==> src/rtl/spi_cmd_slave_ctrl.sv <==
// spi_cmd_slave_ctrl
//   System-bus master for the iCE40UP SB_SPI hard IP running as an SPI slave.
//   Programs SB_SPI once after reset, waits for the host init byte, then
//   decodes 8-byte command frames and drives the board LEDs. Replies go out
//   on MISO as a one-byte-lagged stream: TX_FIRST ahead of byte 0, then the
//   reply computed from byte k ahead of byte k+1 (k = 0..4).
// Ports
//   clk      system clock (24 MHz), all logic on posedge
//   reset    synchronous, active-high
//   sb_stb   SBSTBI strobe, held until sb_ack
//   sb_rw    SBRWI, 1 = write, 0 = read
//   sb_adr   SBADRI[7:0]
//   sb_dati  SBDATI[7:0]
//   sb_dato  SBDATO[7:0]
//   sb_ack   SBACKO
//   led      LED state {B,G,R}, active-high
module spi_cmd_slave_ctrl #(
  parameter logic [7:0]  OP_WR_INVERTED = 8'h02,
  parameter logic [7:0]  OP_WR_LEDS     = 8'h04,
  parameter logic [7:0]  OP_WR_VEC      = 8'h06,
  parameter logic [7:0]  OP_RD_VEC      = 8'h07,
  parameter logic [7:0]  INIT_BYTE      = 8'h11,
  parameter logic [7:0]  TX_FIRST       = 8'h40,
  parameter int unsigned FRAME_LEN      = 8,
  parameter int unsigned TX_MAX         = 6,
  parameter logic [7:0]  ADR_CR0        = 8'h08,
  parameter logic [7:0]  ADR_CR1        = 8'h09,
  parameter logic [7:0]  ADR_CR2        = 8'h0A,
  parameter logic [7:0]  ADR_BR         = 8'h0B,
  parameter logic [7:0]  ADR_CSR        = 8'h0F,
  parameter logic [7:0]  ADR_SR         = 8'h0C,
  parameter logic [7:0]  ADR_TXDR       = 8'h0D,
  parameter logic [7:0]  ADR_RXDR       = 8'h0E
) (
  input  logic       clk,
  input  logic       reset,
  output logic       sb_stb,
  output logic       sb_rw,
  output logic [7:0] sb_adr,
  output logic [7:0] sb_dati,
  input  logic [7:0] sb_dato,
  input  logic       sb_ack,
  output logic [2:0] led
);

  localparam int unsigned RD_W      = $clog2(FRAME_LEN);
  localparam int unsigned TX_W      = $clog2(TX_MAX + 1);
  localparam int unsigned VEC_BYTES = 4;

  typedef enum logic [3:0] {
    CFG_CR0, CFG_CR1, CFG_CR2, CFG_BR, CFG_CSR,
    WAIT_RX, WAIT_TRDY, TRANSMIT, READ_INIT, READ_OP
  } state_t;

  state_t          state;
  logic            initialized;
  logic [RD_W-1:0] rd_cnt;
  logic [TX_W-1:0] tx_cnt;
  logic [3:0]      vec_idx;
  logic [7:0]      vec [16];
  logic [7:0]      opcode;
  logic [2:0]      led_arg;
  logic [7:0]      reply;

  logic            acked;
  logic            vec_slot;
  logic            vec_wr;
  logic            req_rw;
  logic [7:0]      req_adr;
  logic [7:0]      req_dati;

  assign acked    = sb_stb & sb_ack;
  // Payload bytes 1..4 of a frame are the vector bytes.
  assign vec_slot = (rd_cnt != '0) && (rd_cnt <= RD_W'(VEC_BYTES));
  assign vec_wr   = !reset && acked && (state == READ_OP) && vec_slot &&
                    (opcode == OP_WR_VEC);

  // Bus request presented by each state while its access is outstanding.
  always_comb begin
    req_rw   = 1'b0;
    req_adr  = ADR_SR;
    req_dati = '0;
    case (state)
      CFG_CR0:   begin req_rw = 1'b1; req_adr = ADR_CR0; req_dati = 8'h00; end
      CFG_CR1:   begin req_rw = 1'b1; req_adr = ADR_CR1; req_dati = 8'h80; end
      CFG_CR2:   begin req_rw = 1'b1; req_adr = ADR_CR2; req_dati = 8'h01; end
      CFG_BR:    begin req_rw = 1'b1; req_adr = ADR_BR;  req_dati = 8'h00; end
      CFG_CSR:   begin req_rw = 1'b1; req_adr = ADR_CSR; req_dati = 8'h00; end
      WAIT_RX,
      WAIT_TRDY: req_adr = ADR_SR;
      TRANSMIT:  begin
        req_rw   = 1'b1;
        req_adr  = ADR_TXDR;
        req_dati = (tx_cnt == '0) ? TX_FIRST : reply;
      end
      READ_INIT,
      READ_OP:   req_adr = ADR_RXDR;
      default:   ;
    endcase
  end

  // Vector RAM is deliberately left out of reset.
  always_ff @(posedge clk) begin
    if (vec_wr) vec[vec_idx] <= sb_dato;
  end

  always_ff @(posedge clk) begin
    if (reset) begin
      state       <= CFG_CR0;
      sb_stb      <= 1'b0;
      sb_rw       <= 1'b0;
      sb_adr      <= '0;
      sb_dati     <= '0;
      led         <= '0;
      initialized <= 1'b0;
      rd_cnt      <= '0;
      tx_cnt      <= '0;
      vec_idx     <= '0;
    end else begin
      sb_stb <= 1'b0;
      if (!acked) begin
        // Dropping stb on the ack cycle guarantees one idle cycle per access.
        sb_stb  <= 1'b1;
        sb_rw   <= req_rw;
        sb_adr  <= req_adr;
        sb_dati <= req_dati;
      end else begin
        case (state)
          CFG_CR0: state <= CFG_CR1;
          CFG_CR1: state <= CFG_CR2;
          CFG_CR2: state <= CFG_BR;
          CFG_BR:  state <= CFG_CSR;
          CFG_CSR: begin
            state  <= WAIT_RX;
            rd_cnt <= '0;
          end
          WAIT_RX: begin
            if (sb_dato[3]) begin
              if (!initialized)                 state <= READ_INIT;
              else if (tx_cnt < TX_W'(TX_MAX))  state <= WAIT_TRDY;
              else                              state <= READ_OP;
            end
          end
          WAIT_TRDY: begin
            if (sb_dato[4]) state <= TRANSMIT;
          end
          TRANSMIT: begin
            tx_cnt <= tx_cnt + 1'b1;
            state  <= READ_OP;
          end
          READ_INIT: begin
            state <= WAIT_RX;
            if (sb_dato == INIT_BYTE) begin
              initialized <= 1'b1;
              rd_cnt      <= '0;
              tx_cnt      <= '0;
            end
          end
          READ_OP: begin
            state  <= WAIT_RX;
            rd_cnt <= rd_cnt + 1'b1;
            if (rd_cnt == '0) begin
              opcode <= sb_dato;
              reply  <= sb_dato;
            end else begin
              // Only the LED field of byte 1 matters, and only at frame end.
              if (rd_cnt == RD_W'(1)) led_arg <= sb_dato[2:0];
              case (opcode)
                OP_WR_INVERTED: reply <= ~sb_dato;
                OP_WR_LEDS:     reply <= sb_dato;
                OP_WR_VEC: begin
                  if (vec_slot) vec_idx <= vec_idx + 4'd1;
                end
                OP_RD_VEC: begin
                  if (vec_slot) begin
                    reply   <= vec[vec_idx];
                    vec_idx <= vec_idx + 4'd1;
                  end
                end
                default: ;
              endcase
            end
            if (rd_cnt == RD_W'(FRAME_LEN - 1)) begin
              rd_cnt <= '0;
              tx_cnt <= '0;
              if (opcode == OP_WR_LEDS) led <= led_arg;
            end
          end
          default: state <= CFG_CR0;
        endcase
      end
    end
  end

endmodule

==> config.mk <==
export PLATFORM = asap7
export DESIGN_NAME = spi_cmd_slave_ctrl
export DESIGN_NICKNAME = d
export VERILOG_FILES = /design/src/rtl/spi_cmd_slave_ctrl.sv
export SDC_FILE = /design/constraint.sdc
export NUM_CORES = 1
export LEC_CHECK = 0
export ABC_AREA = 1
export BUFFER_PORTS_ARGS = -buffer_cell BUFx2_ASAP7_75t_R
export CELL_PAD_IN_SITES_DETAIL_PLACEMENT = 1
export CELL_PAD_IN_SITES_GLOBAL_PLACEMENT = 1
export CORE_MARGIN = 1
export CORE_UTILIZATION = 45
export CORNER = WC
export CTS_BUF_LIST = BUFx4_ASAP7_75t_R BUFx8_ASAP7_75t_R
export CTS_CLUSTER_SIZE = 20
export DETAILED_ROUTE_END_ITERATION = 10
export GPL_ROUTABILITY_DRIVEN = 0
export PLACE_DENSITY_LB_ADDON = 0.1
export SYNTH_ARGS = -nofsm -noshare
export SYNTH_HDL_FRONTEND = slang
export SYNTH_SLANG_ARGS = --single-unit
==> constraint.sdc <==
# times in ps, capacitances in fF
create_clock -name clk -period 560 [get_ports clk]
set_clock_uncertainty 10 [all_clocks]
set_input_delay 56 -clock clk [delete_from_list [all_inputs] [get_ports clk]]
set_output_delay 56 -clock clk [all_outputs]
set_load 10 [all_outputs]
==> metrics.txt, run 1 <==
library cells used by synthesis=31; H-tree depth=4; Synth warnings=1; RSZ-0062 raised after global routing=false; fin crit period=539.7 ps; Critical Path End Type=flip-flop; Max stage delay on crit path=115 ps; CTS Buffer Depth=2; CP Launch Point=state[1]$_SDFFE_PP0P_; grt total ovfl=0; Clk pwr share=37.6%; Die X=20.33 um; sequential-to-total area share from yosys stat=35.31%; vias per cell=7.106; switching power=0.1401 mW; part of the power in registers=55.0%; simple-gate share of the synthesized area=22.57%; I/O pin count=32; Die Y=20.33 um; adder-cell share of the synthesized area=0%; M4 routed WL=183 um; final core occ=48.46%; clock-pin slew on the worst setup and hold paths=30 ps; Reg-to-Reg Start=state[1]$_SDFFE_PP0P_; hold_sp=sb_dato[2]; Max Transition Viols Final=0; Post-Syn Area=151.1 um2; fmax=1853 MHz; initial drt markers=161; number of cell rows=67; M4 usage=1.871%; Cells after Synth=1,269; run status=complete, no violations; CTS tree=done; Hold Fails Final Rpt=0; ANT cells=0; Cell Chain, Critical Path=NAND2x2 > NOR2x2 > NAND2x2 > NOR2x2 > NAND3x2 > BUFx2 > OAI21x1 > OAI21x1; Slew headroom=29.54%; Tot GR Track Use=10.37%; clk root buf=BUFx4; Worst-Skew Late Latency=122 ps; count of input and output buffers=27; compound-gate portion of the synthesized area=32.09%; Synth area leaders=DFFHQNx1, OAI21x1, NOR2x1; CTS buffer count=17; Synth Register Bits=183; M3 wire len=1.723 mm; Setup TNS Final=0 ps; crit-path max FO=11; worst path arrival time=620 ps; first-pass GRT wire length=5.237 mm; combinational fraction of design power=7.4%; routed length per instance=2.379 um; largest family of logic cells by synthesized area=compound AO/OA/AOI/OAI gates; Net Sw Frac=24.56%; Initial Util=45.77%; Sink Count=183; Pre-antenna DRT Iters=3; Tcrit/Tclk final=96.37%; nets=1,301; Slowest cell on crit path=DFFHQNx1; kind of critical path=flip-flop to flip-flop; die area=413.1 um2; cts repair resizes=0; pwr dens=3564 mW/mm2; Synth top area share=35.31%; Least-Margin Pin Slew=225.5 ps; Routed WL=3.419 mm; hpwl dp=2.470 mm; syn_area_per_cell=0.1191 um2; post-synthesis xor/xnor area fraction=0.1061%; Post-Layout Cell Count=1,437; placed insts=1,402; Int Pwr=0.4281 mW; M2 usage=24.91%; Max Cap Violations=0; M2 wire length=1.467 mm; core area=330.2 um2; Max IR drop VDD=1.923 mV; final setup violation count=0; CP startpoint kind=flip-flop; DRC Markers=0; share of cells above drive strength 1=16.42%; largest net degree at the start of global routing=64; Layout area overhead=5.875%; Routed Antenna Nets=0; worst path required time=640 ps; vias post-DR=10.21k; hold slack=6.613 ps; static leakage=2113 nW; vias in the first global route=9,457; Synth area leader=DFFHQNx1; worst hold path type=primary input to flip-flop; GRT busiest layer=M2; M3 GRT Util=21.52%
[per-stage QoR]
step | power (mW) | area, um2 | setup WS [ps]
floorplan | 0.3587 | 151.3 | 68.21
global placement | 0.3671 | 155.3 | 26.85
detailed placement | 0.3673 | 155.3 | 16.31
CTS | 0.5739 | 159.9 | 5.704
global route | 0.5841 | 160.0 | 2.194
finish | 0.5702 | 160.0 | 20.32
[power groups by stage]
| stage | Sequential (mW) | Combinational [mW] | Clock, mW |
|---|---|---|---|
| after floorplan | 0.325 | 0.0339 | 0 |
| after global placement | 0.325 | 0.0422 | 0 |
| after detailed placement | 0.325 | 0.0423 | 0 |
| after CTS | 0.314 | 0.0425 | 0.218 |
| after global routing | 0.314 | 0.0443 | 0.226 |
| final | 0.314 | 0.0421 | 0.214 |
[metal layers]
metal | up-vias | part of all wire [%]
M6 | 0 | 0
M1 | 4076 | -
M7 | - | 0
M3 | 316 | 50
M5 | 0 | 1.3
M2 | 5775 | 43
M4 | 45 | 5.4
[timing repair]
action,4_1_cts,5_1_grt
setup endpoints to repair,0,8
endpoints found under the hold margin,8,0
hold buffers,2,0
setup buffers,0,1
[cell usage in the layout, fill, tap and decap left out, types with 2 or more instances in the layout]
| master | instances |
|---|---|
| OAI21x1 | 159 |
| NAND3x1 | 17 |
| AND2x2 | 19 |
| INVx4 | 5 |
| AOI211x1 | 2 |
| AOI21x1 | 131 |
| NOR2x1 | 194 |
| BUFx8 | 19 |
| NAND2x1 | 83 |
| INVx3 | 4 |
| OA21x2 | 50 |
| AND3x1 | 9 |
| AOI221x1 | 4 |
| BUFx4 | 5 |
| NOR2x2 | 4 |
| BUFx3 | 4 |
| NAND2x2 | 7 |
| OR2x2 | 8 |
| INVx2 | 6 |
| BUFx2 | 72 |
| NOR3x1 | 5 |
| DFFHQNx1 | 181 |
| INVx1 | 192 |
| TIELOx1 | 4 |
| OR3x1 | 9 |
| BUFx6f | 5 |
| AND4x1 | 4 |
| AO21x1 | 93 |
[cells by family (layout without fill, tap and decap cells)]
family	Yosys count	count (layout)
AND/OR/NAND/NOR	361	361
other	1	4
AO/OA/AOI/OAI	441	441
buffers and inverters	282	313
XOR/XNOR	1	1
flip-flops	183	183
[cells in the mapped netlist]
library cell,n
OA21x2,50
INVx4,1
AND3x1,9
BUFx6f,1
NAND2x2,7
INVx1,194
BUFx2,81
OR3x1,9
XOR2x2,1
INVx3,1
OR2x2,8
OA211x2,1
BUFx3,1
INVx2,3
OAI21x1,159
NOR2x2,4
NAND2x1,83
NOR2x1,194
OAI22x1,1
DFFHQNx1,183
NOR3x1,5
TIELOx1,1
NAND3x2,1
OR4x1,1
AOI221x1,4
AOI211x1,2
NAND3x1,17
AO21x1,93
AOI21x1,131
AND4x1,4
AND2x2,19
[worst paths after layout]
check / to / slack, ps / depth (start not counted)
max: vec[11][2]$_DFFE_PP_ / 20 / 8
max reg2reg: vec[11][2]$_DFFE_PP_ / 20 / 8
min reg2reg: led_arg[2]$_DFFE_PP_ / 66 / 1
min: vec[8][2]$_DFFE_PP_ / 7 / 3
[sequential cells by signal, indices dropped and copies added, names as in the netlist, 4 cells and up, named ones only]
name and count:
vec_idx 4, sb_adr 4, sb_dati 8, opcode 8, vec 128, state 4
reply 8
[layout make-up]
cell class	instances	area, um2
Fill cell	2307	170.2
Multi-Input combinational cell	803	82.76
Sequential cell	183	53.41
Inverter	199	8.865
Timing Repair Buffer	82	6.444
Tap cell	134	3.907
Clock buffer	24	3.835
Clock inverter	8	0.6124
Tie cell	4	0.1750
[critical path, delay by kind of cell, from the launching register on]
family                 cells  cell delay (ps)
AND/OR/NAND/NOR            5              253
flip-flops                 1              115
buffers and inverters      1               78
AO/OA/AOI/OAI              2               43
Note: power is estimated with default switching activity, not from simulation.
==> run 2, diff against run 1 <==
--- a/config.mk
+++ b/config.mk
@@ -12,7 +12,6 @@
 export CORE_MARGIN = 1
 export CORE_UTILIZATION = 45
 export CORNER = WC
-export CTS_BUF_LIST = BUFx4_ASAP7_75t_R BUFx8_ASAP7_75t_R
 export CTS_CLUSTER_SIZE = 20
 export DETAILED_ROUTE_END_ITERATION = 10
 export GPL_ROUTABILITY_DRIVEN = 0
==> metrics.txt, run 2 (synthesized netlist as in run 1, its figures left out) <==
largest reg by FF count=vec; run status=complete, no violations; RSZ-0062 raised after global routing=false; largest net degree at the start of global routing=64; Routed Antenna Nets=0; post-route cell area=162.1 um2; CP top delay family=simple AND/OR/NAND/NOR gates; Slew headroom=29.06%; kind of critical path=flip-flop to flip-flop; Max Cap Violations=0; CTS Buffer Depth=2; routed length per instance=2.381 um; M3 wire len=1.717 mm; Pre-antenna DRT Iters=4; Worst-Skew Late Latency=128 ps; max reg flops=128; Critical Path End Type=flip-flop; Die X=20.33 um; Tot GR Track Use=10.40%; M4 routed WL=198 um; worst path arrival time=626 ps; CP startpoint kind=flip-flop; Initial Util=45.77%; pwr dens=4003 mW/mm2; CTS tree=done; hpwl dp=2.470 mm; share of cells above drive strength 1=16.62%; Design Power=0.6488 mW; initial drt markers=185; clk root buf=BUFx4; vias per cell=7.167; count of input and output buffers=27; Least-Margin Pin Slew=227.0 ps; vias post-DR=10.32k; worst path required time=647 ps; I/O pin count=32; Die Y=20.33 um; Slowest cell on crit path=DFFHQNx1; fmax=1855 MHz; filler instances=2,317; placed inst area=155.3 um2; ANT cells=0; commonest non-fill, non-tap cell in the layout=NOR2x1; clock-pin slew on the worst setup and hold paths=26 ps; Sink Count=183; core area=330.2 um2; Cell Chain, Critical Path=NAND2x2 > NOR2x2 > NAND2x2 > NOR2x2 > NAND3x2 > BUFx2 > OAI21x1 > OAI21x1; Tcrit/Tclk final=96.28%; nets=1,304; M2 wire length=1.464 mm; static leakage=2165 nW; Hold Fails Final Rpt=0; H-tree depth=4; Setup TNS Final=0 ps; cts repair resizes=0; Max stage delay on crit path=113 ps; Routed WL=3.429 mm; CTS buffer count=17; worst hold path type=primary input to flip-flop; Max Transition Viols Final=0; vias in the first global route=9,533; fin crit period=539.1 ps; Max IR drop VDD=2.040 mV; crit-path max FO=11; most frequent cells in the layout=NOR2x1, INVx1, DFFHQNx1; uppermost layer routed=M5; die area=413.1 um2; grt total ovfl=0; first-pass GRT wire length=5.251 mm; DRC Markers=0; final setup violation count=0; Layout area overhead=7.255%; number of cell rows=67; CP bufs+invs=1
==> run 2: worst register-to-register path, stage by stage (launching register included) <==
cell	delay [ps]
DFFHQNx1	113
NAND2x2	56
NOR2x2	38
NAND2x2	49
NOR2x2	47
NAND3x2	67
BUFx2	82
OAI21x1	30
OAI21x1	16
==> run 2: layer usage <==
layer	GRT usage (%)	up-vias
M1	-	4082
M2	24.80	5871
M3	21.60	324
M4	1.975	44
M5	1.912	0
M6	0	0
M7	0	-
==> run 2: layout make-up <==
type	count	area (um2)	share of cell area, %
clock buffer	30	6.167	3.805
clock inverter	2	0.1458	0.08995
inverter	199	8.865	5.469
multi-input combinational	803	82.76	51.06
sequential	183	53.41	32.95
tap	134	3.907	2.411
tie	4	0.1750	0.1079
timing repair buffer	85	6.663	4.111
==> run 2: timing repair <==
| item | 4_1_cts | 5_1_grt |
|---|---|---|
| setup buffers | 0 | 1 |
| hold endpoints to repair | 30 | 0 |
| hold buffers | 5 | 0 |
| setup endpoints to repair | 0 | 8 |
==> run 2: final timing paths <==
path                          from                    to  slack [ps]  cells after the start
min reg2reg   led_arg[2]$_DFFE_PP_  led_arg[2]$_DFFE_PP_          66                      1
min                     sb_dato[7]   vec[4][7]$_DFFE_PP_           8                      4
max reg2reg  state[1]$_SDFFE_PP0P_  vec[11][2]$_DFFE_PP_          21                      8
max          state[1]$_SDFFE_PP0P_  vec[11][2]$_DFFE_PP_          21                      8
==> run 2: through the flow <==
stage	setup slack, ps	hold WS, ps	std cells	utilization [%]
after detailed placement	16.31	66.86	1402	47.02
after global placement	26.85	66.38	1402	47.02
after floorplan	68.21	59.06	1272	-
after global routing	2.691	1.518	1440	49.09
after CTS	5.838	2.395	1439	49.05
final	20.86	8.344	1440	49.09
==> run 2: power by group <==
group	switching (mW)	total, mW	internal [mW]
clock network	0.112	0.292	0.180
logic	0.0297	0.0423	0.0111
registers	0.00271	0.314	0.311
total	0.144	0.649	0.502
==> run 3, diff against run 2 <==
--- a/config.mk
+++ b/config.mk
@@ -10,7 +10,7 @@
 export CELL_PAD_IN_SITES_DETAIL_PLACEMENT = 1
 export CELL_PAD_IN_SITES_GLOBAL_PLACEMENT = 1
 export CORE_MARGIN = 1
-export CORE_UTILIZATION = 45
+export CORE_UTILIZATION = 35
 export CORNER = WC
 export CTS_CLUSTER_SIZE = 20
 export DETAILED_ROUTE_END_ITERATION = 10
==> constraint.sdc (replaced) <==
# times in ps, capacitances in fF
create_clock -name clk -period 560 [get_ports clk]
set_clock_uncertainty 10 [all_clocks]
set_input_delay 56 -clock clk [delete_from_list [all_inputs] [get_ports clk]]
set_output_delay 56 -clock clk [all_outputs]
set_load 0.5 [all_outputs]
==> metrics.txt, run 3 (synthesized netlist as in run 1, its figures left out) <==
largest net degree at the start of global routing=33; filler instances=2,650; Hold Fails Final Rpt=0; CP startpoint kind=flip-flop; ANT cells=0; kind of critical path=flip-flop to flip-flop; nets=1,321; Max Cap Violations=0; core area=425.5 um2; Least-Margin Pin Slew=194.4 ps; worst path required time=659 ps; Sink Count=183; Layout area overhead=8.142%; Max Transition Viols Final=0; Initial Util=35.52%; DRC Markers=0; static leakage=2168 nW; Max IR drop VDD=1.880 mV; crit-path max FO=17; CTS Buffer Depth=2; count of input and output buffers=27; Critical Path End Type=flip-flop; Setup TNS Final=0 ps; pwr dens=3738 mW/mm2; clk root buf=BUFx4; vias per cell=6.995; placed inst area=156.3 um2; Pre-antenna DRT Iters=4; fmax=1888 MHz; most frequent cells in the layout=NOR2x1, INVx1, DFFHQNx1; first-pass GRT wire length=5.503 mm; final worst slack=30.31 ps; die area=518.9 um2; share of cells above drive strength 1=17.69%; run status=complete, no violations; Tcrit/Tclk final=94.59%; pre-CTS setup slack=6.023 ps; commonest non-fill, non-tap cell in the layout=NOR2x1; I/O pin count=32; final setup violation count=0; largest reg by FF count=vec; Post-Layout Cell Count=1,475; placed insts=1,425; worst hold path type=primary input to flip-flop; vias in the first global route=9,493; Tot GR Track Use=8.975%; Routed WL=3.703 mm; H-tree depth=4; Die X=22.78 um; Routed Antenna Nets=0; grt total ovfl=0; RSZ-0062 raised after global routing=false; cts repair resizes=0; vias post-DR=10.32k; CTS tree=done; post-route cell area=163.4 um2; Design Power=0.6109 mW; hpwl dp=2.692 mm; M3 wire len=1.786 mm; Worst-Skew Late Latency=136 ps; M4 routed WL=157 um; Die Y=22.78 um; M2 wire length=1.697 mm; CTS buffer count=17; routed length per instance=2.511 um; fin crit period=529.7 ps; max reg flops=128; number of cell rows=76; worst path arrival time=629 ps; initial drt markers=137; Slew headroom=39.26%; clock-pin slew on the worst setup and hold paths=28 ps
==> run 3: final timing paths <==
kind	from	endpoint	slack, ps	cells past startpoint
worst max-delay path	state[3]$_SDFFE_PP0P_	vec[10][5]$_DFFE_PP_	30	10
worst min-delay path	sb_dato[0]	vec[6][0]$_DFFE_PP_	10	4
worst max register to register	state[3]$_SDFFE_PP0P_	vec[10][5]$_DFFE_PP_	30	10
worst min register to register	led_arg[1]$_DFFE_PP_	led_arg[1]$_DFFE_PP_	66	1
==> run 3: area by class of cell <==
type                    instances  area [um2]  area share [%]
repair buffers                102       8.077           4.942
clock inverters                11       1.429          0.8743
flip-flops and latches        183       53.41           32.68
inverters                     199       8.865           5.424
well taps                     152       4.432           2.712
clock buffers                  21       4.287           2.623
multi-input cells             803       82.76           50.64
tie cells                       4      0.1750          0.1071
==> run 3: report_power, final <==
group          total, mW  internal [mW]  switching (mW)
clock network      0.260          0.135           0.125
logic             0.0376         0.0117          0.0243
registers          0.314          0.311         0.00254
==> run 3: critical path, stage by stage (launching register included) <==
cell and delay [ps]:
DFFHQNx1 100, INVx1 37, NAND2x2 35, NOR2x2 34, NAND2x2 47, NOR2x2 47
NAND3x1 32, BUFx6f 45, BUFx2 61, OAI21x1 26, OAI21x1 16
==> run 3: what timing repair did <==
item	4_1_cts	5_1_grt
setup endpoints to repair	6	22
endpoints found under the hold margin	31	3
pin swaps	1	1
hold buffers	9	2
setup buffers	1	6
==> run 3: metrics by stage <==
stage	hold WS, ps	util (%)
floorplan	59.06	-
global placement	66.32	36.74
detailed placement	67.32	36.74
CTS	3.667	38.27
global route	0.6035	38.41
finish	9.876	38.41
==> run 3: per-layer routing <==
layer | global-route usage [%] | up-vias | part of all wire, %
M2 | 21.93 | 5902 | 46
M5 | 1.865 | 0 | 1.7
M6 | 0 | 0 | 0
M1 | - | 4116 | -
M7 | 0 | - | 0
M3 | 17.63 | 253 | 48
M4 | 2.303 | 46 | 4.2
